### src/rtl/episode_tracker_pkg.sv
// Shared types for the episode tracker and the metacognition block that
// consumes its outputs: the tracker FSM state encoding and the strength ceiling.
package episode_tracker_pkg;

  typedef enum logic [1:0] {
    EMPTY  = 2'd0,
    PRIMED = 2'd1,
    TRACK  = 2'd2
  } state_e;

  localparam logic [3:0] STR_MAX = 4'd15;

  // Add an increment to a 4-bit strength, clamping at STR_MAX.
  function automatic logic [3:0] str_add_sat(input logic [3:0] s, input logic [3:0] inc);
    logic [4:0] sum;
    sum = {1'b0, s} + {1'b0, inc};
    if (sum > {1'b0, STR_MAX}) begin
      return STR_MAX;
    end else begin
      return sum[3:0];
    end
  endfunction

endpackage

### src/rtl/episode_tracker_if.sv
// Episode-side bus: the pattern encoder drives patterns and theta ticks in,
// the tracker drives the stability score and mismatch pulse out.
interface episode_if #(
  parameter int PAT_W = 16
);
  logic             theta_tick;
  logic             pattern_valid;
  logic [PAT_W-1:0] pattern;
  logic [3:0]       ep_strength;
  logic             ep_valid;
  logic             input_mismatch;
  logic [PAT_W-1:0] ep_pattern;

  modport master (
    output theta_tick, pattern_valid, pattern,
    input  ep_strength, ep_valid, input_mismatch, ep_pattern
  );

  modport slave (
    input  theta_tick, pattern_valid, pattern,
    output ep_strength, ep_valid, input_mismatch, ep_pattern
  );
endinterface

### src/rtl/episode_tracker_popcount.sv
// Generic population count: number of set bits in vec_i.
module popcount #(
  parameter int W = 16
) (
  input  logic [W-1:0]           vec_i,
  output logic [$clog2(W+1)-1:0] cnt_o
);
  localparam int CW = $clog2(W + 1);

  // Sum every bit; synthesis balances the chain into an adder tree.
  always_comb begin
    cnt_o = '0;
    for (int i = 0; i < W; i++) begin
      cnt_o = cnt_o + CW'(vec_i[i]);
    end
  end
endmodule

### src/rtl/episode_tracker.sv
// Episode tracker: captures a stored episode pattern, counts near/far gamma
// patterns per theta window and turns the window verdict into a stability score.
// A stored episode that keeps losing is replaced by the last far pattern seen.
module episode_tracker
  import episode_tracker_pkg::*;
#(
  parameter int PAT_W         = 16,
  parameter int MATCH_DIST    = 2,
  parameter int MISMATCH_DIST = 6,
  parameter int STEP_UP       = 2,
  parameter int STEP_DOWN     = 1,
  parameter int INIT_STR      = 1,
  parameter int CNT_W         = 6
) (
  input  logic       clk,
  input  logic       rst_n,
  episode_if.slave   ep_if,
  output state_e     state_o
);
  localparam int DIST_W = $clog2(PAT_W + 1);

  state_e           state_q, state_d;
  logic [PAT_W-1:0] ep_pattern_q, ep_pattern_d;
  logic [3:0]       strength_q, strength_d;
  logic             valid_q, valid_d;
  logic             mismatch_q, mismatch_d;
  logic [CNT_W-1:0] match_cnt_q, match_cnt_d;
  logic [CNT_W-1:0] miss_cnt_q, miss_cnt_d;
  logic [PAT_W-1:0] last_miss_q, last_miss_d;

  logic [DIST_W-1:0] dist_s;
  logic              is_match_s;
  logic              is_miss_s;
  logic [CNT_W-1:0]  match_base_s;
  logic [CNT_W-1:0]  miss_base_s;

  // Saturating increment for the per-window counters.
  function automatic logic [CNT_W-1:0] cnt_inc(input logic [CNT_W-1:0] c);
    if (c == {CNT_W{1'b1}}) begin
      return c;
    end else begin
      return c + CNT_W'(1);
    end
  endfunction

  // Distance is always taken against the episode as it stands before this edge.
  popcount #(.W(PAT_W)) u_popcount (
    .vec_i (ep_if.pattern ^ ep_pattern_q),
    .cnt_o (dist_s)
  );

  assign is_match_s = (dist_s <= DIST_W'(MATCH_DIST));
  assign is_miss_s  = (dist_s >= DIST_W'(MISMATCH_DIST));

  // Next-state: capture, per-pattern counting and theta-window evaluation.
  always_comb begin
    state_d      = state_q;
    ep_pattern_d = ep_pattern_q;
    strength_d   = strength_q;
    valid_d      = valid_q;
    mismatch_d   = 1'b0;
    match_cnt_d  = match_cnt_q;
    miss_cnt_d   = miss_cnt_q;
    last_miss_d  = last_miss_q;
    match_base_s = match_cnt_q;
    miss_base_s  = miss_cnt_q;

    case (state_q)
      EMPTY: begin
        if (ep_if.pattern_valid) begin
          ep_pattern_d = ep_if.pattern;
          strength_d   = 4'(INIT_STR);
          state_d      = PRIMED;
        end else begin
          state_d = EMPTY;
        end
      end

      PRIMED, TRACK: begin
        if (ep_if.theta_tick) begin
          // Judge the closing window on its own counts; a sample arriving
          // on the same edge lands in the fresh window.
          match_base_s = '0;
          miss_base_s  = '0;
          if ((match_cnt_q == '0) && (miss_cnt_q == '0)) begin
            strength_d = strength_q;
          end else if (match_cnt_q >= miss_cnt_q) begin
            strength_d = str_add_sat(strength_q, 4'(STEP_UP));
          end else if (strength_q > 4'(STEP_DOWN)) begin
            strength_d = strength_q - 4'(STEP_DOWN);
          end else begin
            ep_pattern_d = last_miss_q;
            strength_d   = 4'(INIT_STR);
          end
          valid_d = 1'b1;
          state_d = TRACK;
        end else begin
          match_base_s = match_cnt_q;
          miss_base_s  = miss_cnt_q;
        end

        match_cnt_d = match_base_s;
        miss_cnt_d  = miss_base_s;

        if (ep_if.pattern_valid) begin
          if (is_match_s) begin
            match_cnt_d = cnt_inc(match_base_s);
          end else if (is_miss_s) begin
            miss_cnt_d  = cnt_inc(miss_base_s);
            last_miss_d = ep_if.pattern;
            mismatch_d  = 1'b1;
          end else begin
            match_cnt_d = match_base_s;
            miss_cnt_d  = miss_base_s;
          end
        end else begin
          mismatch_d = 1'b0;
        end
      end

      default: begin
        state_d = EMPTY;
      end
    endcase
  end

  // State and output registers; reset discards any partially counted window.
  always_ff @(posedge clk or negedge rst_n) begin
    if (!rst_n) begin
      state_q      <= EMPTY;
      ep_pattern_q <= '0;
      strength_q   <= 4'd0;
      valid_q      <= 1'b0;
      mismatch_q   <= 1'b0;
      match_cnt_q  <= '0;
      miss_cnt_q   <= '0;
      last_miss_q  <= '0;
    end else begin
      state_q      <= state_d;
      ep_pattern_q <= ep_pattern_d;
      strength_q   <= strength_d;
      valid_q      <= valid_d;
      mismatch_q   <= mismatch_d;
      match_cnt_q  <= match_cnt_d;
      miss_cnt_q   <= miss_cnt_d;
      last_miss_q  <= last_miss_d;
    end
  end

  assign ep_if.ep_strength    = strength_q;
  assign ep_if.ep_valid       = valid_q;
  assign ep_if.input_mismatch = mismatch_q;
  assign ep_if.ep_pattern     = ep_pattern_q;
  assign state_o              = state_q;

endmodule

### src/flat_wrapper.sv
// flat-port wrapper written by rule: the top's interface ports become plain ports
module episode_tracker_flat import episode_tracker_pkg::*;
#(
  parameter int PAT_W         = 16,
  parameter int MATCH_DIST    = 2,
  parameter int MISMATCH_DIST = 6,
  parameter int STEP_UP       = 2,
  parameter int STEP_DOWN     = 1,
  parameter int INIT_STR      = 1,
  parameter int CNT_W         = 6
)
  (clk, rst_n, state_o, ep_if_theta_tick, ep_if_pattern_valid, ep_if_pattern, ep_if_ep_strength, ep_if_ep_valid, ep_if_input_mismatch, ep_if_ep_pattern);
  episode_if #(.PAT_W(PAT_W)) ep_if_i ();
  input  logic clk;
  input  logic rst_n;
  output state_e state_o;
  input wire logic [$bits(ep_if_i.theta_tick)-1:0] ep_if_theta_tick;
  input wire logic [$bits(ep_if_i.pattern_valid)-1:0] ep_if_pattern_valid;
  input wire logic [$bits(ep_if_i.pattern)-1:0] ep_if_pattern;
  output wire logic [$bits(ep_if_i.ep_strength)-1:0] ep_if_ep_strength;
  output wire logic [$bits(ep_if_i.ep_valid)-1:0] ep_if_ep_valid;
  output wire logic [$bits(ep_if_i.input_mismatch)-1:0] ep_if_input_mismatch;
  output wire logic [$bits(ep_if_i.ep_pattern)-1:0] ep_if_ep_pattern;
  assign ep_if_i.theta_tick = ep_if_theta_tick;
  assign ep_if_i.pattern_valid = ep_if_pattern_valid;
  assign ep_if_i.pattern = ep_if_pattern;
  assign ep_if_ep_strength = ep_if_i.ep_strength;
  assign ep_if_ep_valid = ep_if_i.ep_valid;
  assign ep_if_input_mismatch = ep_if_i.input_mismatch;
  assign ep_if_ep_pattern = ep_if_i.ep_pattern;
  episode_tracker #(.PAT_W(PAT_W), .MATCH_DIST(MATCH_DIST), .MISMATCH_DIST(MISMATCH_DIST), .STEP_UP(STEP_UP), .STEP_DOWN(STEP_DOWN), .INIT_STR(INIT_STR), .CNT_W(CNT_W)) u_core (.clk(clk), .rst_n(rst_n), .ep_if(ep_if_i), .state_o(state_o));
endmodule
### config.mk
export PLATFORM = asap7
export DESIGN_NAME = episode_tracker_flat
export DESIGN_NICKNAME = d
export VERILOG_FILES = /design/src/rtl/episode_tracker_pkg.sv /design/src/rtl/episode_tracker_if.sv /design/src/rtl/episode_tracker_popcount.sv /design/src/rtl/episode_tracker.sv /design/src/flat_wrapper.sv
export SDC_FILE = /design/constraint.sdc
export NUM_CORES = 1
export LEC_CHECK = 0
export ABC_CLOCK_PERIOD_IN_PS = 900
export BUFFER_PORTS_ARGS = -buffer_cell BUFx4_ASAP7_75t_R
export CORE_ASPECT_RATIO = 1.5
export CORE_MARGIN = 1
export CORE_UTILIZATION = 30
export CORNER = TC
export CTS_CLUSTER_DIAMETER = 25
export CTS_CLUSTER_SIZE = 20
export DETAILED_ROUTE_END_ITERATION = 7
export GPL_TIMING_DRIVEN = 0
export SLEW_MARGIN = 10
export SYNTH_ARGS = -nofsm -noshare
export SYNTH_HDL_FRONTEND = slang
export SYNTH_HIERARCHICAL = 1
export SYNTH_MINIMUM_KEEP_SIZE = 0
export SYNTH_SLANG_ARGS = --single-unit
### constraint.sdc
# times in ps, capacitances in fF
create_clock -name clk -period 900 [get_ports clk]
set_clock_uncertainty 20 [all_clocks]
set_input_delay 90 -clock clk [delete_from_list [all_inputs] [get_ports clk]]
set_output_delay 90 -clock clk [all_outputs]
set_load 0.5 [all_outputs]
==> results.py, run 1 <==
metrics = {
    "cts": {
        "cts_buffers": 5,
        "cts_tree": "done",
        "cts-resized-gates": 0,
        "holdBufCountCts": 0,
        "clkTransAtPathRegs_ps": 31,
        "cts_buffer_depth": 2,
        "cts-root-buf": "BUFx4",
        "post-cts-setup-buffer-count": 0,
        "clkSinkCount": 52,
        "ctsHtreeMaxLevel": 2,
        "insertion_delay_ps": 62,
    },
    "place": {
        "hpwl_um": 812,
        "portBuffers": 43,
        "place.gp.congestion": 0.519,
    },
    "timing": {
        "setup_viol": 0,
        "relSlewSlack_pct": 57.4,
        "finalCriticalPeriod_ps": 798,
        "finalCritPeriodShare_pct": 88.7,
        "setup-tns-final_ps": 0,
        "worst_pin_slew_ps": 136,
        "max_freq_mhz": 1250,
        "hold_viol_final": 0,
        "rsz0062_at_grt": "false",
        "slew_violations": 0,
    },
    "cells_and_area": {
        "n_antenna_cell": 0,
        "final_layout_size_suffix_gt1_share_pct": 29.4,
        "final_nets": 505,
        "seqCellArea_um2": 19.7,
        "nFillCells": 839,
        "multi_input_area_um2": 25.3,
        "syn_to_final_growth_pct": 21.9,
    },
    "floorplan": {
        "die_w_um": 12.5,
        "die_h_um": 17.8,
        "die_area_um2": 223,
        "ios": 44,
        "rows": 58,
        "coreArea_um2": 164,
        "start_util_pct": 30.4,
    },
    "setup_path": {
        "arrival_ps": 823,
        "cp.required_ps": 925,
        "setup.worst_path.class": "reg2reg",
        "cp_max_fo": 10,
        "cp-start-kind": "register",
        "end_kind": "register",
    },
    "global_route": {
        "grt_use_total_pct": 5.98,
        "grt_overflow": 0,
        "grt_pass1_wl_um": 1710,
        "grt_max_degree": 53,
        "grt_pass1_vias": 3445,
    },
    "route": {
        "drt-m2-wl_um": 379,
        "wl_m3_um": 590,
        "drtIter0Drc": 80,
        "top_layer": "M5",
        "via_per_inst": 5.99,
        "firstDrtPassIters": 4,
        "drc": 0,
        "ant_nets": 0,
        "routed_wl_um": 1060,
        "vias": 3549,
        "wl_m4_um": 65,
        "wl_per_cell_um": 1.79,
    },
    "synthesis": {
        "synth.distinct_cells": 39,
        "syn_inst": 374,
        "synth.area.top_cells": "DFFASRHQNx1, INVx1, XNOR2x2, AO21x1, OR3x1",
        "yosys.area_share.simple_pct": 20.3,
        "yosysSeqAreaShare_pct": 39.5,
        "syn-cell-area_um2": 49.9,
        "synth-xor-area-share_pct": 8.06,
        "avgSynthCellArea_um2": 0.133,
        "yosys.area.top_type": "DFFASRHQNx1",
        "netlist.area_leader.share_pct": 39.5,
        "synth-seq-cells": 52,
        "synth_comb_area_leader": "simple AND/OR/NAND/NOR gates",
        "synth_compound_area_share_pct": 17.7,
        "synth_adder_area_share_pct": 4.61,
        "yosys_warnings": 34,
    },
    "outcome": {
        "status": "finished clean",
    },
    "flow_run": {
        "max_cap_violations": 0,
    },
    "hold_path": {
        "hold_class": "in2async",
    },
}
==> worst max-delay path, stage by stage, from the launching register on <==
cell and delay [ps]:
DFFASRHQNx1 75, XNOR2x2 35, INVx1 13, FAx1 67, INVx1 23, FAx1 54, INVx1 18, FAx1 54
INVx1 17, FAx1 42, INVx1 18, FAx1 34, INVx1 20, FAx1 28, XNOR2x2 46, XNOR2x1 24
AND2x2 22, OA21x2 25, AND2x2 20, BUFx2 33, BUFx2 49, NOR2x1 17, AO21x1 19
==> synthesized netlist by cell type, drive strengths merged <==
cell / number
INV: 82
OR3: 26
XOR2: 2
AO211: 1
AO21: 28
AO32: 4
MAJ: 2
NAND2: 26
OA21: 8
AO31: 1
OA31: 1
XNOR2: 23
BUF: 13
AOI21: 6
AND2: 8
OR4: 4
NOR2: 22
AOI211: 2
AO22: 4
AND3: 7
AND4: 7
OR2: 7
OA22: 1
OR5: 3
TIEHI: 1
DFFASRHQN: 52
AOI22: 2
OA222: 1
AND5: 1
OA211: 19
FA: 10
==> area by class of cell <==
class | count | area share (%)
tie cells | 52 | 3.74
plain buffers | 13 | 2.13
inverters | 82 | 5.89
well taps | 116 | 5.56
repair buffers | 43 | 7.21
clock inverters | 2 | 0.359
clock buffers | 6 | 1.17
multi-input cells | 226 | 41.5
flip-flops and latches | 52 | 32.4
==> state kept, by name, summed over array words and instances, names as in the netlist <==
register / count
u_core/ep_if.ep_valid: 1
u_core/ep_if.ep_strength: 4
u_core/match_cnt_q: 6
u_core/state_o: 2
u_core/ep_if.input_mismatch: 1
u_core/last_miss_q: 16
u_core/miss_cnt_q: 6
u_core/ep_if.ep_pattern: 16
==> final timing paths <==
check / endpoint / start / cells after the start / slack, ps
max in group asynchronous: u_core/last_miss_q[5] / rst_n / 1 / 796
worst min register to register: u_core/ep_if.ep_valid / u_core/ep_if.ep_valid / 2 / 46
min in group clk: u_core/last_miss_q[1] / ep_if_pattern[1] / 2 / 33
worst min-delay path: u_core/match_cnt_q[1] / rst_n / 1 / 25
worst max-delay path: u_core/last_miss_q[8] / u_core/ep_if.ep_pattern[3] / 22 / 102
worst max register to register: u_core/last_miss_q[8] / u_core/ep_if.ep_pattern[3] / 22 / 102
==> cells in the final DEF, fill, tap and decap left out, types with 19 or more instances in the layout <==
cell          n
OR3x1        26
DFFASRHQNx1  52
NAND2x1      25
INVx1        82
AO21x1       27
OA211x2      19
NOR2x1       22
XNOR2x2      22
BUFx4        48
TIEHIx1      52
==> metrics by stage <==
step	util [%]	cells	hold WS [ps]	setup WS, ps	instance area, um2
final	37.1	592	25.5	102	60.9
after CTS	37.1	592	30.0	93.8	60.9
after global routing	37.1	592	29.4	68.0	60.9
after global placement	36.5	584	48.1	68.0	59.9
after floorplan	-	425	46.4	146	52.2
after detailed placement	36.5	584	47.9	57.5	59.9
==> logic make-up (layout without fill, tap and decap cells) <==
group	Yosys count	count (layout)
buffers and inverters	95	146
DFF	52	52
AOI/OAI and AO/OA	78	78
adders and majority gates	12	12
xor gates and xnor gates	25	25
other	1	52
and+or+nand+nor	111	111
==> routing by layer <==
layer | global-route usage [%] | vias up
M4 | 1.60 | 28
M2 | 12.8 | 2005
M5 | 1.38 | 0
M7 | 0 | -
M1 | - | 1343
M6 | 0 | 0
M3 | 13.2 | 173
Power of run 1 is not shown: default switching activity piles up to over one toggle a cycle in this logic, so the estimate is an artifact.
==> inputs of run 2 (changes only) <==
CORE_ASPECT_RATIO = not set   (was 1.5)
==> run 2 against run 1 <==
Against the previous run:
- utilization is 0.24 points lower
- cell area is 1.2% lower
- sequential cell count stayed put
- die area is 0.48% lower
==> results.py, run 2 (same netlist as run 1, synthesis figures left out) <==
metrics = {
    "cells_and_area": {
        "final_nets": 505,
        "final_cell_area_um2": 60.1,
        "fin_util_pct": 36.9,
        "syn_to_final_growth_pct": 20.4,
        "n_antenna_cell": 0,
        "final_cell_mix": "INVx1, DFFASRHQNx1, TIEHIx1, BUFx4, AO21x1",
        "final_layout_size_suffix_gt1_share_pct": 29.4,
        "final_common_cell": "INVx1",
    },
    "cts": {
        "cts-resized-gates": 0,
        "cts_buffer_depth": 2,
        "cts_buffers": 5,
        "ctsHtreeMaxLevel": 2,
        "post-cts-setup-buffer-count": 0,
        "cts-root-buf": "BUFx4",
        "clkSinkCount": 52,
        "clkTransAtPathRegs_ps": 29,
        "insertion_delay_ps": 60,
        "cts_tree": "done",
        "holdBufCountCts": 0,
    },
    "route": {
        "drc": 0,
        "ant_nets": 0,
        "vias": 3531,
        "firstDrtPassIters": 4,
        "routed_wl_um": 1060,
        "wl_per_cell_um": 1.85,
        "drtIter0Drc": 111,
        "via_per_inst": 6.19,
    },
    "global_route": {
        "grt_overflow": 0,
        "grt_pass1_vias": 3507,
        "grt_max_degree": 53,
        "grt_pass1_wl_um": 1720,
        "grt_use_total_pct": 6.00,
    },
    "setup_path": {
        "cp-start-kind": "register",
        "cpPeakStageDelay_ps": 74,
        "timing.rr.start": "u_core/ep_if.ep_pattern[9]",
        "reg2regPathDepth": 22,
        "cp-startpoint": "u_core/ep_if.ep_pattern[9]",
        "end_kind": "register",
        "cp.required_ps": 924,
        "regToRegSetupSlack_ps": 116,
        "cp_slowest_cell": "DFFASRHQNx1",
        "cp_max_fo": 10,
        "reg2reg_to": "u_core/last_miss_q[6]",
        "setup.worst_path.class": "reg2reg",
        "crit_chain": "XNOR2x2, INVx1, FAx1, INVx1, FAx1, INVx1, FAx1, INVx1, FAx1, INVx1, FAx1, INVx1, FAx1, XNOR2x2, XNOR2x1, AND2x2, OA21x2, AND2x2, BUFx2, BUFx2, NOR2x1, AO21x1",
        "crit_path_end": "u_core/last_miss_q[6]",
        "arrival_ps": 808,
    },
    "timing": {
        "max_freq_mhz": 1280,
        "worst_pin_slew_ps": 142,
        "hold_viol_final": 0,
        "finalCritPeriodShare_pct": 87.1,
        "setup_viol": 0,
        "relSlewSlack_pct": 55.6,
        "finalCriticalPeriod_ps": 784,
        "setup-tns-final_ps": 0,
        "rsz0062_at_grt": "false",
        "slew_violations": 0,
    },
    "flow_run": {
        "max_cap_violations": 0,
    },
    "floorplan": {
        "rows": 47,
        "ios": 44,
        "start_util_pct": 30.6,
        "coreArea_um2": 163,
        "die_w_um": 14.9,
        "die_h_um": 14.9,
        "die_area_um2": 222,
    },
    "place": {
        "hpwl_um": 761,
        "placed_cell_area_um2": 59.3,
        "place.gp.congestion": 0.533,
        "portBuffers": 43,
    },
    "outcome": {
        "status": "finished clean",
    },
    "hold_path": {
        "hold_class": "in2async",
    },
}
[run 2: cell types whose count changed in the layout (fill, tap and decap cells not counted), sizes merged]
cell,change
BUF,+2
INV,-2
[run 2: final cells by class]
| cell class | instances | area [um2] |
|---|---|---|
| fill | 796 | 103 |
| multi-input combinational | 226 | 25.3 |
| tap | 94 | 2.74 |
| clock buffer | 8 | 0.831 |
| sequential | 52 | 19.7 |
| timing repair buffer | 43 | 4.39 |
| buffer | 13 | 1.30 |
| tie | 52 | 2.27 |
| inverter | 82 | 3.59 |
[run 2: critical path, delay by kind of cell, from the launching register on]
family | cells | cell delay (ps)
simple gates | 3 | 60
fa+ha+maj | 6 | 273
flops | 1 | 74
buf+inv | 8 | 187
compound gates | 2 | 44
xor+xnor | 3 | 104
[run 2: routing by layer]
layer	wire length [um]	global-route usage [%]
M4	77	1.78
M6	0	0
M3	508	11.8
M2	445	14.0
M7	0	0
M5	24	1.67
[run 2: per-stage QoR]
step | hold WS, ps | setup WS [ps] | cells
after floorplan | 46.4 | 146 | 425
after global routing | 30.2 | 63.3 | 570
after global placement | 47.4 | 75.3 | 562
after CTS | 31.8 | 111 | 570
after detailed placement | 47.7 | 73.2 | 562
final | 28.2 | 116 | 570
[run 2: how the worst min path moves through the flow]
| stage | start | end | slack (ps) | depth (start not counted) |
|---|---|---|---|---|
| after floorplan | u_core/ep_if.ep_valid | u_core/ep_if.ep_valid | 46 | 2 |
| after detailed placement | u_core/ep_if.ep_valid | u_core/ep_if.ep_valid | 48 | 2 |
| after CTS | rst_n | u_core/ep_if.input_mismatch | 32 | 1 |
| final | rst_n | u_core/ep_if.input_mismatch | 28 | 1 |
| after global placement | u_core/ep_if.ep_valid | u_core/ep_if.ep_valid | 47 | 2 |
| after global routing | rst_n | u_core/ep_if.input_mismatch | 30 | 1 |
Power of run 2 is left out for the same reason.
==> inputs of run 3 (changes only) <==
ABC_CLOCK_PERIOD_IN_PS = 770   (was 900)
clock period = 770 ps   (was 900 ps; I/O delays follow)
==> run 3 against run 2 <==
Against the previous run:
- fmax up 5.6%
- via count grew 1.1%
- critical endpoint is now u_core/match_cnt_q[2]
- highest routed layer unchanged
- critical path type unchanged
- hold slack got worse by 13 ps
- sequential cell count stayed put
==> results.py, run 3 (same netlist as run 1, synthesis figures left out) <==
metrics = {
    "route": {
        "wl_m4_um": 82,
        "via_per_inst": 6.11,
        "ant_nets": 0,
        "vias": 3570,
        "firstDrtPassIters": 4,
        "drt-m2-wl_um": 449,
        "drtIter0Drc": 122,
        "wl_per_cell_um": 1.83,
        "drc": 0,
        "wl_m3_um": 514,
        "routed_wl_um": 1070,
    },
    "cts": {
        "cts-root-buf": "BUFx4",
        "insertion_delay_ps": 60,
        "cts_buffer_depth": 2,
        "clkSinkCount": 52,
        "ctsHtreeMaxLevel": 2,
        "clkTransAtPathRegs_ps": 28,
        "holdBufCountCts": 0,
        "cts_buffers": 5,
        "cts_tree": "done",
    },
    "timing": {
        "worst_pin_slew_ps": 141,
        "relSlewSlack_pct": 55.8,
        "finalCriticalPeriod_ps": 743,
        "max_freq_mhz": 1350,
        "hold_viol_final": 0,
        "finalCritPeriodShare_pct": 96.4,
        "holdWs_ps": 15.1,
        "setup-tns-final_ps": 0,
        "slew_violations": 0,
        "rsz0062_at_grt": "true",
        "setup_viol": 0,
        "fin_ws_ps": 27.4,
    },
    "outcome": {
        "status": "finished clean",
    },
    "setup_path": {
        "cp-start-kind": "register",
        "cp.required_ps": 806,
        "end_kind": "register",
        "setup.worst_path.class": "reg2reg",
        "cp_max_fo": 4,
        "arrival_ps": 779,
    },
    "hold_path": {
        "hold_class": "in2async",
    },
    "cells_and_area": {
        "final_nets": 519,
        "final_common_cell": "INVx1",
        "instances_no_fill": 584,
        "syn_to_final_growth_pct": 23.4,
        "final_cell_mix": "INVx1, DFFASRHQNx1, TIEHIx1, BUFx4, AO21x1",
        "final_layout_size_suffix_gt1_share_pct": 32.2,
        "n_antenna_cell": 0,
    },
    "place": {
        "portBuffers": 43,
        "hpwl_um": 761,
        "dp_slack_ps": -43.8,
        "place.gp.congestion": 0.533,
        "post-place-cells": 562,
    },
    "floorplan": {
        "rows": 47,
        "start_util_pct": 30.6,
        "ios": 44,
        "die_h_um": 14.9,
        "die_area_um2": 222,
        "die_w_um": 14.9,
        "coreArea_um2": 163,
    },
    "global_route": {
        "grt_overflow": 0,
        "grt_max_degree": 53,
        "grt_use_total_pct": 6.03,
        "grt_pass1_vias": 3531,
        "grt_pass1_wl_um": 1730,
    },
    "flow_run": {
        "max_cap_violations": 0,
    },
}
run 3: cell count changes in the layout (fill, tap and decap cells not counted):
| cell | before | now |
|---|---|---|
| BUFx2 | 11 | 8 |
| BUFx3 | 1 | 16 |
| BUFx4f | 0 | 1 |
| BUFx6f | 2 | 3 |
| AND2x2 | 7 | 6 |
| AND2x4 | 1 | 2 |
| INVx2 | 0 | 4 |
| INVx1 | 82 | 78 |
run 3: cell type report:
type                    instances  area (um2)
fillers                       795         102
well taps                      94        2.74
multi-input cells             226        25.3
clock buffers                   8       0.831
plain buffers                  12        1.28
flip-flops and latches         52        19.7
tie cells                      52        2.27
repair buffers                 58        5.76
inverters                      82        3.65
run 3: final timing paths:
path | from | endpoint | slack, ps | cells after the start
setup / recovery | u_core/ep_if.ep_pattern[3] | u_core/match_cnt_q[2] | 27 | 20
hold / removal | rst_n | u_core/ep_if.input_mismatch | 15 | 1
setup reg to reg | u_core/ep_if.ep_pattern[3] | u_core/match_cnt_q[2] | 27 | 20
hold reg to reg | u_core/ep_if.ep_valid | u_core/ep_if.ep_valid | 46 | 2
max in group asynchronous | rst_n | u_core/last_miss_q[4] | 678 | 1
min in group clk | ep_if_pattern[1] | u_core/last_miss_q[1] | 23 | 2
run 3: through the flow:
stage / util [%] / area, um2
CTS: 37.1 / 60.5
floorplan: - / 52.2
detailed placement: 36.3 / 59.3
global placement: 36.3 / 59.3
global route: 37.8 / 61.6
finish: 37.8 / 61.6
run 3: repair_timing:
| item | in CTS | in global routing |
|---|---|---|
| gates cloned | 0 | 0 |
| setup buffers | 4 | 11 |
| endpoints found under the setup margin | 15 | 23 |
| pin swaps | 1 | 14 |
| resized for setup | 2 | 6 |
run 3: metal layers:
layer	global-route usage, %	vias up	share of wire (%)
M5	1.67	0	2.2
M3	11.9	179	48
M7	0	-	0
M6	0	0	0
M4	1.78	23	7.7
M1	-	1370	-
M2	14.0	1998	42
run 3: critical path: stages, from the launching register on:
cell         delay (ps)
DFFASRHQNx1          67
XNOR2x2              41
INVx2                10
FAx1                 51
INVx1                19
FAx1                 54
INVx1                19
FAx1                 48
INVx1                19
FAx1                 47
INVx1                19
FAx1                 24
BUFx3                26
MAJx2                31
MAJx2                29
OA22x2               25
OR2x2                25
OR5x1                61
OR3x1                44
OA211x2              35
AO21x1               23
Power of run 3 is left out for the same reason.
